[src/rtl/chan_start_pkg.sv]
// Purpose: shared types and bit positions for the channelizer start sequencer.
// Latency: n/a (declarations only).
// Backpressure: n/a.
package chan_start_pkg;

    // Default width of the frame counter and of the frame-limit field
    localparam int NFRAME_W_DEF = 16;

    // Control word bit positions
    localparam int CTRL_ARM_BIT   = 0;
    localparam int CTRL_STOP_BIT  = 1;
    localparam int CTRL_LIMIT_LSB = 16;

    // Status word bit positions
    localparam int STAT_STATE_LSB = 0;
    localparam int STAT_ERR_BIT   = 2;
    localparam int STAT_CNT_LSB   = 16;

    typedef enum logic [1:0] {
        ST_IDLE  = 2'd0,
        ST_ARMED = 2'd1,
        ST_RUN   = 2'd2,
        ST_DONE  = 2'd3
    } seq_state_e;

    // Readback word layout, MSB first
    typedef struct packed {
        logic [15:0] frame_cnt;
        logic [12:0] rsvd;
        logic        sync_err;
        seq_state_e  state;
    } status_t;

endpackage

[src/rtl/sync_period_mon.sv]
// Purpose: flags sync pulses that arrive early/late relative to SYNC_PERIOD (sticky).
// Latency: err rises the cycle after the offending sync or the missed-sync cycle.
// Backpressure: none; observes sync_in only.
module sync_period_mon #(
    parameter int SYNC_PERIOD = 256
) (
    input  logic user_clk,
    input  logic user_rst_n,
    input  logic sync_in,
    input  logic enable,
    input  logic clear,
    output logic err
);

    localparam int CNT_W = $clog2(SYNC_PERIOD + 1);
    localparam logic [CNT_W-1:0] CNT_LAST = CNT_W'(SYNC_PERIOD - 1);
    localparam logic [CNT_W-1:0] CNT_SAT  = CNT_W'(SYNC_PERIOD);

    logic [CNT_W-1:0] cnt_q;
    logic             err_q;

    // Cycles since the last sync; saturates so a dead sync line cannot wrap into a false match
    always_ff @(posedge user_clk or negedge user_rst_n) begin
        if (!user_rst_n) begin
            cnt_q <= '0;
        end else if (sync_in) begin
            cnt_q <= '0;
        end else if (cnt_q != CNT_SAT) begin
            cnt_q <= cnt_q + CNT_W'(1);
        end
    end

    // Sticky error: wrong spacing on a sync, or the period elapsing with no sync
    always_ff @(posedge user_clk or negedge user_rst_n) begin
        if (!user_rst_n) begin
            err_q <= 1'b0;
        end else if (clear) begin
            err_q <= 1'b0;
        end else if (enable && ((sync_in && (cnt_q != CNT_LAST)) ||
                                (!sync_in && (cnt_q == CNT_LAST)))) begin
            err_q <= 1'b1;
        end
    end

    assign err = err_q;

endmodule

[src/rtl/chan_start_sequencer.sv]
// Purpose: arms on a software write, starts processing on the next frame sync, optional frame limit.
// Latency: start_pulse/run_en one cycle after the starting sync; status_out one cycle after state.
// Backpressure: none; sync_in and ctrl_in are sampled every cycle.
module chan_start_sequencer
    import chan_start_pkg::*;
#(
    parameter int SYNC_PERIOD = 256,
    parameter int NFRAME_W    = NFRAME_W_DEF
) (
    input  logic        user_clk,
    input  logic        user_rst_n,
    input  logic [31:0] ctrl_in,
    input  logic        sync_in,
    output logic        start_pulse,
    output logic        run_en,
    output logic [31:0] status_out
);

    logic [31:0]         ctrl_q;
    logic [31:0]         ctrl_q_d;
    logic                primed_q;
    seq_state_e          state_q;
    logic                start_pulse_q;
    logic                run_en_q;
    logic [NFRAME_W-1:0] frame_cnt_q;
    logic [NFRAME_W-1:0] limit_q;
    status_t             status_q;
    logic                sync_err;
    logic                arm_edge;
    logic                stop;
    logic                arm_accept;
    logic                ctrl_unused;

    assign arm_edge   = ctrl_q[CTRL_ARM_BIT] & ~ctrl_q_d[CTRL_ARM_BIT];
    assign stop       = ctrl_q[CTRL_STOP_BIT];
    // Only an arm edge seen in IDLE (and not overridden by stop) starts a new session
    assign arm_accept = arm_edge & ~stop & (state_q == ST_IDLE);

    assign ctrl_unused = ^{ctrl_q_d[31:1], ctrl_q[CTRL_LIMIT_LSB-1:CTRL_STOP_BIT+1]};

    // Capture the control word and a delayed copy; on the first edge after reset the copy
    // loads ctrl_in directly so an arm bit already high at release is not taken as an edge
    always_ff @(posedge user_clk or negedge user_rst_n) begin
        if (!user_rst_n) begin
            ctrl_q   <= '0;
            ctrl_q_d <= '0;
            primed_q <= 1'b0;
        end else begin
            ctrl_q   <= ctrl_in;
            ctrl_q_d <= primed_q ? ctrl_q : ctrl_in;
            primed_q <= 1'b1;
        end
    end

    // Sequencer FSM with registered start_pulse, run_en, frame counter and latched limit
    always_ff @(posedge user_clk or negedge user_rst_n) begin
        if (!user_rst_n) begin
            state_q       <= ST_IDLE;
            start_pulse_q <= 1'b0;
            run_en_q      <= 1'b0;
            frame_cnt_q   <= '0;
            limit_q       <= '0;
        end else begin
            start_pulse_q <= 1'b0;
            if (stop) begin
                state_q  <= ST_IDLE;
                run_en_q <= 1'b0;
            end else begin
                case (state_q)
                    ST_IDLE: begin
                        if (arm_accept) begin
                            state_q <= ST_ARMED;
                            limit_q <= ctrl_q[CTRL_LIMIT_LSB +: NFRAME_W];
                        end
                    end
                    ST_ARMED: begin
                        if (sync_in) begin
                            state_q       <= ST_RUN;
                            start_pulse_q <= 1'b1;
                            run_en_q      <= 1'b1;
                            frame_cnt_q   <= '0;
                        end
                    end
                    ST_RUN: begin
                        if (sync_in) begin
                            if ((limit_q != '0) && (frame_cnt_q == limit_q - NFRAME_W'(1))) begin
                                state_q  <= ST_DONE;
                                run_en_q <= 1'b0;
                            end else begin
                                frame_cnt_q <= frame_cnt_q + NFRAME_W'(1);
                            end
                        end
                    end
                    ST_DONE: begin
                        if (!ctrl_q[CTRL_ARM_BIT]) begin
                            state_q <= ST_IDLE;
                        end
                    end
                    default: state_q <= ST_IDLE;
                endcase
            end
        end
    end

    sync_period_mon #(
        .SYNC_PERIOD(SYNC_PERIOD)
    ) u_sync_mon (
        .user_clk  (user_clk),
        .user_rst_n(user_rst_n),
        .sync_in   (sync_in),
        .enable    (state_q == ST_RUN),
        .clear     (arm_accept),
        .err       (sync_err)
    );

    // Readback word, one cycle behind the live state
    always_ff @(posedge user_clk or negedge user_rst_n) begin
        if (!user_rst_n) begin
            status_q <= '0;
        end else begin
            status_q.frame_cnt <= 16'(frame_cnt_q);
            status_q.rsvd      <= '0;
            status_q.sync_err  <= sync_err;
            status_q.state     <= state_q;
        end
    end

    assign start_pulse = start_pulse_q;
    assign run_en      = run_en_q;
    assign status_out  = status_q;

endmodule

[config.mk]
export PLATFORM = ihp-sg13g2
export DESIGN_NAME = chan_start_sequencer
export DESIGN_NICKNAME = d
export VERILOG_FILES = /design/src/rtl/chan_start_pkg.sv /design/src/rtl/sync_period_mon.sv /design/src/rtl/chan_start_sequencer.sv
export SDC_FILE = /design/constraint.sdc
export NUM_CORES = 1
export LEC_CHECK = 0
export ABC_AREA = 1
export BUFFER_PORTS_ARGS = -buffer_cell sg13g2_buf_2
export CORE_MARGIN = 24
export CORE_UTILIZATION = 45
export CTS_BUF_LIST = sg13g2_buf_16
export CTS_CLUSTER_DIAMETER = 40
export DETAILED_ROUTE_END_ITERATION = 8
export PLACE_DENSITY_LB_ADDON = 0.1
export SLEW_MARGIN = 15
export SYNTH_ARGS = -nofsm -noshare
export SYNTH_HDL_FRONTEND = slang
export SYNTH_HIERARCHICAL = 1
export SYNTH_SLANG_ARGS = --single-unit
export TNS_END_PERCENT = 100
[constraint.sdc]
create_clock -name user_clk -period 2.33 [get_ports user_clk]
set_clock_uncertainty 0.05 [all_clocks]
set_input_delay 0.3495 -clock user_clk [delete_from_list [all_inputs] [get_ports user_clk]]
set_output_delay 0.3495 -clock user_clk [all_outputs]
set_load 0.005 [all_outputs]
==> reports/results.ini, run 1 <==
[run_status]
status=complete, but fails checks
violations=fanout limit

[placed_design]
gp_congestion=0.5108
io_buffers=41
hpwl_um=7589

[floorplan]
floorplan.initialDensity_pct=46.26
rows=32
io_pins=69
die_h_um=172.3
core_area_um2=15040
dieArea_um2=29700
nWellTaps=0
fp.dieW_um=172.3

[worst_setup_path]
crit_chain=nor2_2, nand4_1, nor3_2, nand4_1, buf_2, nor3_2, nand3_1, nand2_1, nand2_1, xnor2_1, nor2_2, nand3_1, nand2_2, buf_2, nand2_2, nand2_2
cp_max_fo=8
path_class=flop to flop
reg2regPathDepth=16
cp_num_buf_inv=2
path_common_cell=nand2_2
critPathSlowestCell=dfrbpq_1
crit_arrival_ps=2130
worstReg2RegStart=limit_q[1]
slowest_delay_ps=200
required_ps=2370
reg2reg_slack_ps=250
cpLargestDelayFamily=simple AND/OR/NAND/NOR gates
r2r-end=frame_cnt_q[15]
cp-end-kind=flop
crit_path_start_kind=flop

[sta]
fmax_mhz=479.8
tightest_slew_ps=438.4
worst_slew_margin_rel_pct=82.52
whs_ps=163.7
post-route-min-period_ps=2084
drv_slew=0
drv_fanout=1
layout_worst_path_cycle_share_pct=89.46
rsz0062_at_grt=yes
hold_viol=0
report.final.setup_viol=0
setup-tns-final_ps=0

[synth]
mappedNetlistArea_um2=6956
synth_warnings=4
seq_area_frac_synth_pct=59.86
synthCells=409
ys_ff_latch=85
synth_cell_type_count=27
syn-mean-instance-area_um2=17.01

[finish]
drive_gt1_share_pct=19.48
n_antenna_cell=0
layout.nets=529
layout_commonest_cell=dfrbpq_1
finish.utilization_pct=55.47
final_cell_mix=dfrbpq_1 (85), nand2_1 (59), nor2_1 (55)
synthToLayoutAreaGrowth_pct=19.90

[detailed_routing]
avgViaCountPerCell=5.205
num_vias=2618
wl_um=9856
drtPass1Iterations=4
wire_per_inst_um=19.59
drc_errors=0
drt_iter0_markers=82
ant_nets=0

[clocking]
clock_latency_ps=220
ctsLongestPathBuffers=2
cts_tree=built
clkTransAtPathRegs_ps=20
htree_levels=4
cts.hold.buffers_added=0
cts_root_buffer=buf_16
numClockSinks=85
cts_made_buffers=17

[hold_path]
min_path_type=flop to flop
min_from=u_sync_mon/err
hold_end=status_out[2]
holdPathStages=0

[power_and_ir_drop]
power.leakage_nw=466.9
ir_worst_vdd_uv=9279
power_per_cell_area_nw_per_um2=521.8

[run]
cap_violations=0

[grt]
grt_max_degree=17
antenna_found_initial=0
grt_usage_pct=4.928
grt_overflow=0
grt_pass1_vias=2840
grt_pass1_wl_um=16590

[cell type report]
| type | instances | area, um2 |
|---|---|---|
| Timing Repair Buffer | 76 | 633.2 |
| Sequential cell | 85 | 4164 |
| Fill cell | 831 | 6697 |
| Clock buffer | 17 | 771.1 |
| Inverter | 43 | 235.9 |
| Multi-Input combinational cell | 257 | 2375 |
| Clock inverter | 11 | 59.88 |
| Tie cell | 14 | 101.6 |
[Yosys cell counts]
master	count	area share (%)
xor2_1	4	0.83
a21oi_1	13	1.7
buf_8	1	0.34
buf_1	19	2.0
nor4_1	1	0.16
mux2_1	5	1.3
buf_4	1	0.21
nand2_1	59	6.2
xnor2_1	13	2.7
dfrbpq_1	85	60
buf_2	1	0.13
nand3_1	32	4.2
inv_1	42	3.3
inv_2	1	0.10
o21ai_1	6	0.78
nor3_2	4	0.94
a221oi_1	1	0.21
nand3b_1	1	0.18
nand4_1	6	0.94
nor2_1	57	5.9
nand2b_1	2	0.26
tielo	1	0.10
nor2b_1	3	0.39
nor2_2	3	0.47
nor3_1	24	3.1
tiehi	1	0.10
nand2_2	23	3.6
[metrics by stage]
stage               area [um2]  std cells  power [mW]  setup slack [ps]
detailed placement        7464        472       2.847             176.8
CTS                       8295        500       4.391             156.8
floorplan                 7044        421       2.698             321.0
finish                    8341        503       4.352             245.6
global placement          7464        472       2.835             198.7
global route              8341        503       4.537             3.300
[metal layers]
metal	up-vias	routed length [um]	share of wire [%]	GRT usage, %
Metal3	2	4884	50	8.830
Metal4	0	18	0.18	0
Metal1	1527	-	-	-
Metal5	-	0	0	0
Metal2	1089	4953	50	11.10
[what timing repair did]
| item | in CTS | in global routing |
|---|---|---|
| setup buffers | 0 | 3 |
| setup endpoints to repair | 0 | 18 |
| gates resized for setup | 0 | 7 |
[worst max path at each step]
stage,start,end,slack [ps],cells after the start
final,limit_q[1],frame_cnt_q[15],250,16
after global routing,limit_q[1],frame_cnt_q[14],3,17
after CTS,frame_cnt_q[1],frame_cnt_q[15],160,17
after detailed placement,frame_cnt_q[1],frame_cnt_q[15],180,17
after global placement,frame_cnt_q[1],frame_cnt_q[15],200,17
after floorplan,limit_q[1],frame_cnt_q[15],320,16
[logic make-up (layout without fill, tap and decap cells)]
group	count (synthesis)	after routing	synth area share, %
multiplexers	5	5	1.304
other	2	14	0.2087
flip-flops	85	85	59.86
AO/OA/AOI/OAI	20	20	2.686
buffers and inverters	65	147	6.051
XOR/XNOR	17	17	3.547
AND/OR/NAND/NOR	215	215	26.34
[sequential cells by signal (all words and copies together) (netlist names)]
| register | cells |
|---|---|
| status_out | 19 |
| ctrl_q | 18 |
| frame_cnt_q | 16 |
| limit_q | 16 |
| u_sync_mon/cnt_q | 9 |
| state_q | 2 |
| ctrl_q_d | 1 |
| primed_q | 1 |
| run_en | 1 |
| start_pulse | 1 |
| u_sync_mon/err | 1 |
[power by group]
group          total, mW  internal [mW]  switching [mW]
Clock               1.52           1.07           0.457
Combinational      0.484          0.213           0.271
Sequential          2.35           2.25          0.0924
Total               4.35           3.53           0.820
Power figures use the tool's default switching activity.
==> run 2: changes to the inputs <==
- clock period: 2.33 -> 2.2 ns (I/O delays scaled with it)
==> run 2 against run 1 <==
  * The run still ends with fanout limit unresolved
  * Worst setup slack better by 21 ps
  * Combinational power grew 7.6%
  * Maximum frequency grew 7.8%
  * Critical endpoint is now frame_cnt_q[8]
==> reports/results.ini, run 2 (synthesized netlist as in run 1, its figures left out) <==
[run_status]
status=complete, but fails checks
violations=fanout limit

[floorplan]
rows=32
floorplan.initialDensity_pct=46.26
core_area_um2=15040
dieArea_um2=29700
die_h_um=172.3
fp.dieW_um=172.3
io_pins=69
nWellTaps=0

[worst_setup_path]
crit_path_start_kind=flop
reg2regPathDepth=17
cp-end-kind=flop
path_class=flop to flop
required_ps=2240
r2r-end=frame_cnt_q[8]
worstReg2RegStart=limit_q[1]
critPathLaunch=limit_q[1]
crit_arrival_ps=1980
cp_max_fo=8
reg2reg_slack_ps=270

[sta]
rsz0062_at_grt=yes
tightest_slew_ps=397.7
worst_slew_margin_rel_pct=84.14
whs_ps=151.9
drv_slew=0
layout_worst_path_cycle_share_pct=87.87
setup-tns-final_ps=0
drv_fanout=1
hold_viol=0
fmax_mhz=517.3
post-route-min-period_ps=1933
report.final.setup_viol=0

[detailed_routing]
drtPass1Iterations=4
wire_per_inst_um=19.15
ant_nets=0
drc_errors=0
num_vias=2620
avgViaCountPerCell=5.198
drt_iter0_markers=117
wl_um=9651

[finish]
ff_latch_area_um2=4164
finish.utilization_pct=55.66
synthToLayoutAreaGrowth_pct=20.32
final_cell_mix=dfrbpq_1 (85), nand2_1 (58), nor2_1 (55)
multi_input_area_um2=2379
n_antenna_cell=0
n_fill_cell=809
layout_commonest_cell=dfrbpq_1
layout.nets=530
largest_register_ffs=19
layout.cells.non_filler=504
drive_gt1_share_pct=19.84

[clocking]
cts.hold.buffers_added=0
numClockSinks=85
clock_latency_ps=220
htree_levels=4
cts_tree=built
ctsLongestPathBuffers=2
cts_made_buffers=17
cts_root_buffer=buf_16
clkTransAtPathRegs_ps=20

[power_and_ir_drop]
netSwitchingFraction_pct=18.54
p_switching_mw=0.8529
power.leakage_nw=469.9
power_per_cell_area_nw_per_um2=549.7
clockPowerShare_pct=34.8
intPower_mw=3.747
ir_worst_vdd_uv=8533
pwr-share-seq_pct=53.9
combPwrFrac_pct=11.3

[placed_design]
placedCellCount=473
io_buffers=41
hpwl_um=7620
gp_congestion=0.5088

[grt]
grt_pass1_wl_um=16390
grt_overflow=0
grt_pass1_vias=2834
grt_max_degree=17
antenna_found_initial=0
grt_usage_pct=4.861

[run]
cap_violations=0

[hold_path]
hold_end=ctrl_q[16]
min_path_type=input pin to flop
holdPathStages=1
min_from=ctrl_in[16]

## run 2: cell types whose count changed in the layout (fill, tap and decap cells not counted)
cell,previous run,this run
nand2_2,23,24
nand2_1,59,58
buf_4,0,3
buf_2,45,43
## run 2: worst max-delay path by stage
| stage | end | depth (start not counted) |
|---|---|---|
| floorplan | frame_cnt_q[15] | 16 |
| global placement | frame_cnt_q[15] | 17 |
| detailed placement | frame_cnt_q[15] | 17 |
| CTS | frame_cnt_q[15] | 17 |
| global route | frame_cnt_q[14] | 17 |
| finish | frame_cnt_q[8] | 17 |
## run 2: stage by stage
| step | power (mW) | setup slack [ps] | instance area (um2) |
|---|---|---|---|
| finish | 4.601 | 266.9 | 8370 |
| global route | 4.812 | -24.33 | 8370 |
| CTS | 4.640 | 86.55 | 8303 |
| detailed placement | 3.018 | 103.4 | 7472 |
| global placement | 3.005 | 133.4 | 7472 |
| floorplan | 2.857 | 191.0 | 7044 |
## run 2: worst max-delay path, stage by stage (launching register included)
cell	delay, ps
dfrbpq_1	200
nor2_2	80
nand4_1	130
nor3_2	110
nand4_1	130
buf_4	110
nor3_2	110
nand3_1	160
nand2_1	80
nand2_1	50
nand2_1	50
nand2_1	60
nor2_2	70
nand3_1	150
nand2_2	70
buf_4	130
nand2_2	60
nand2_2	30
## run 2: what timing repair did
action                     4_1_cts  5_1_grt
resized for setup                0       11
setup endpoints to repair        0       19
setup buffers                    0        3
## run 2: routing by layer
metal | wire [um] | track usage (%)
Metal2 | 4840 | 11.15
Metal3 | 4731 | 8.556
Metal5 | 0 | 0
Metal4 | 78 | 0
## run 2: power by group through the flow
stage | Sequential, mW | Clock, mW | Combinational (mW)
after floorplan | 2.48 | 0 | 0.374
after global placement | 2.50 | 0 | 0.508
after detailed placement | 2.50 | 0 | 0.519
after CTS | 2.48 | 1.64 | 0.521
after global routing | 2.50 | 1.70 | 0.609
final | 2.48 | 1.60 | 0.521
## run 2: area by class of cell
cell class              count  area share (%)
clock buffers              17           9.213
clock inverters            11          0.7154
inverters                  43           2.818
multi-input cells         257           28.42
flip-flops and latches     85           49.75
tie cells                  14           1.214
repair buffers             77           7.869
==> run 3: changes to the inputs <==
- CELL_PAD_IN_SITES_DETAIL_PLACEMENT: unset -> 0
- CELL_PAD_IN_SITES_GLOBAL_PLACEMENT: unset -> 1
==> run 3 against run 2 <==
  * The flow still finishes with violations (fanout limit)
  * Sequential share of layout area down 0.41 points
  * Flip-flop and latch count unchanged
  * Largest power group unchanged
  * Worst setup slack worse by 54 ps
  * Via count grew 1.6%
  * Critical path depth fell by 1
==> reports/results.ini, run 3 (synthesized netlist as in run 1, its figures left out) <==
[floorplan]
dieArea_um2=29700
die_h_um=172.3
floorplan.initialDensity_pct=46.26
io_pins=69
core_area_um2=15040
nWellTaps=0
fp.dieW_um=172.3
rows=32

[placed_design]
io_buffers=41
place_ws_ps=68.13
hpwl_um=7788
gp_congestion=0.4943
placedCellCount=477

[clocking]
htree_levels=4
cts_tree=built
clock_latency_ps=220
ctsLongestPathBuffers=2
clkTransAtPathRegs_ps=20
numClockSinks=85
cts_made_buffers=17
cts_root_buffer=buf_16

[sta]
drv_slew=0
report.final.setup_viol=0
post-route-min-period_ps=1987
layout_worst_path_cycle_share_pct=90.34
setup-tns-final_ps=0
fmax_mhz=503.2
worst_slew_margin_rel_pct=91.01
finalWorstSetupSlack_ps=212.5
hold_viol=0
tightest_slew_ps=225.4
drv_fanout=1

[power_and_ir_drop]
clockPowerShare_pct=34.7
combPwrFrac_pct=11.7
pwr-share-seq_pct=53.6
intPower_mw=3.760
power.leakage_nw=456.8
ir_worst_vdd_uv=6031
netSwitchingFraction_pct=18.83
p_switching_mw=0.8726
power_per_cell_area_nw_per_um2=548.8

[worst_setup_path]
crit_path_start_kind=flop
cp_max_fo=6
crit_arrival_ps=2040
required_ps=2250
cp-end-kind=flop
reg2reg_slack_ps=210
path_class=flop to flop

[detailed_routing]
drtPass1Iterations=4
drc_errors=0
wl_metal2_um=5095
ant_nets=0
num_vias=2662
drt_iter0_markers=105
wire_per_inst_um=19.88
wl_um=10180
dr_wl_metal3_um=4984
top_layer_used=Metal5
avgViaCountPerCell=5.199
metal4_length_um=94

[finish]
final_cell_mix=dfrbpq_1 (84), nand2_1 (59), nor2_1 (55)
layout_commonest_cell=dfrbpq_1
largest_register_ffs=19
synthToLayoutAreaGrowth_pct=21.36
ff_latch_area_um2=4166
n_antenna_cell=0
n_fill_cell=846
drive_gt1_share_pct=19.53
layout.cells.non_filler=512
multi_input_area_um2=2371
layout.nets=538

[grt]
antenna_found_initial=0
grt_max_degree=17
grt_usage_pct=4.864
grt_pass1_vias=2774
grt_overflow=0
grt_pass1_wl_um=16130

[run_status]
status=complete, but fails checks
violations=fanout limit

[run]
cap_violations=0

[hold_path]
min_path_type=input pin to flop

==> run 3: per-stage QoR <==
stage | area, um2 | total power [mW] | utilization [%] | hold slack [ps]
floorplan | 7044 | 2.857 | - | 143.0
global placement | 7512 | 3.018 | 49.95 | 169.3
detailed placement | 7512 | 3.029 | 49.95 | 153.5
CTS | 8343 | 4.660 | 55.48 | 139.4
global route | 8442 | 4.829 | 56.14 | 129.2
finish | 8442 | 4.633 | 56.14 | 158.8
==> run 3: area by class of cell <==
cell class	instances	area share (%)
Clock buffer	17	9.134
Clock inverter	11	0.7092
Inverter	43	2.794
Multi-Input combinational cell	257	28.09
Sequential cell	85	49.34
Tie cell	14	1.204
Timing Repair Buffer	85	8.726
==> run 3: final timing paths <==
check | start | endpoint | depth (start not counted)
setup / recovery | limit_q[0] | frame_cnt_q[14] | 16
hold / removal | ctrl_in[20] | ctrl_q[20] | 1
setup reg to reg | limit_q[0] | frame_cnt_q[14] | 16
hold reg to reg | u_sync_mon/err | status_out[2] | 0
max in group asynchronous | user_rst_n | ctrl_q[1] | 3
min in group asynchronous | user_rst_n | ctrl_q[27] | 2
==> run 3: layer usage <==
metal | vias up | track usage (%)
Metal5 | - | 0
Metal4 | 2 | 0
Metal3 | 20 | 8.711
Metal2 | 1097 | 10.96
Metal1 | 1543 | -
==> run 3: power by group through the flow <==
stage	registers, mW	clock network [mW]	logic (mW)
floorplan	2.48	0	0.374
global placement	2.50	0	0.523
detailed placement	2.50	0	0.532
CTS	2.48	1.64	0.533
global route	2.50	1.70	0.624
finish	2.48	1.61	0.542
==> run 3: timing repair <==
action	CTS	global route
hold buffers	0	0
gates resized for setup	0	11
endpoints found under the setup margin	0	15
setup buffers	0	7
==> run 3: critical path, cell delays in order, from the launching register on <==
cell	delay (ps)
dfrbpq_2	190
nor2_2	90
nand4_1	160
nor3_2	130
nand4_1	100
buf_2	120
nor3_2	110
nand3_1	170
nand2_1	60
nand2_1	60
xnor2_1	110
nor2_2	60
nand3_1	140
buf_2	130
buf_2	100
nand3_1	50
nand2_2	50
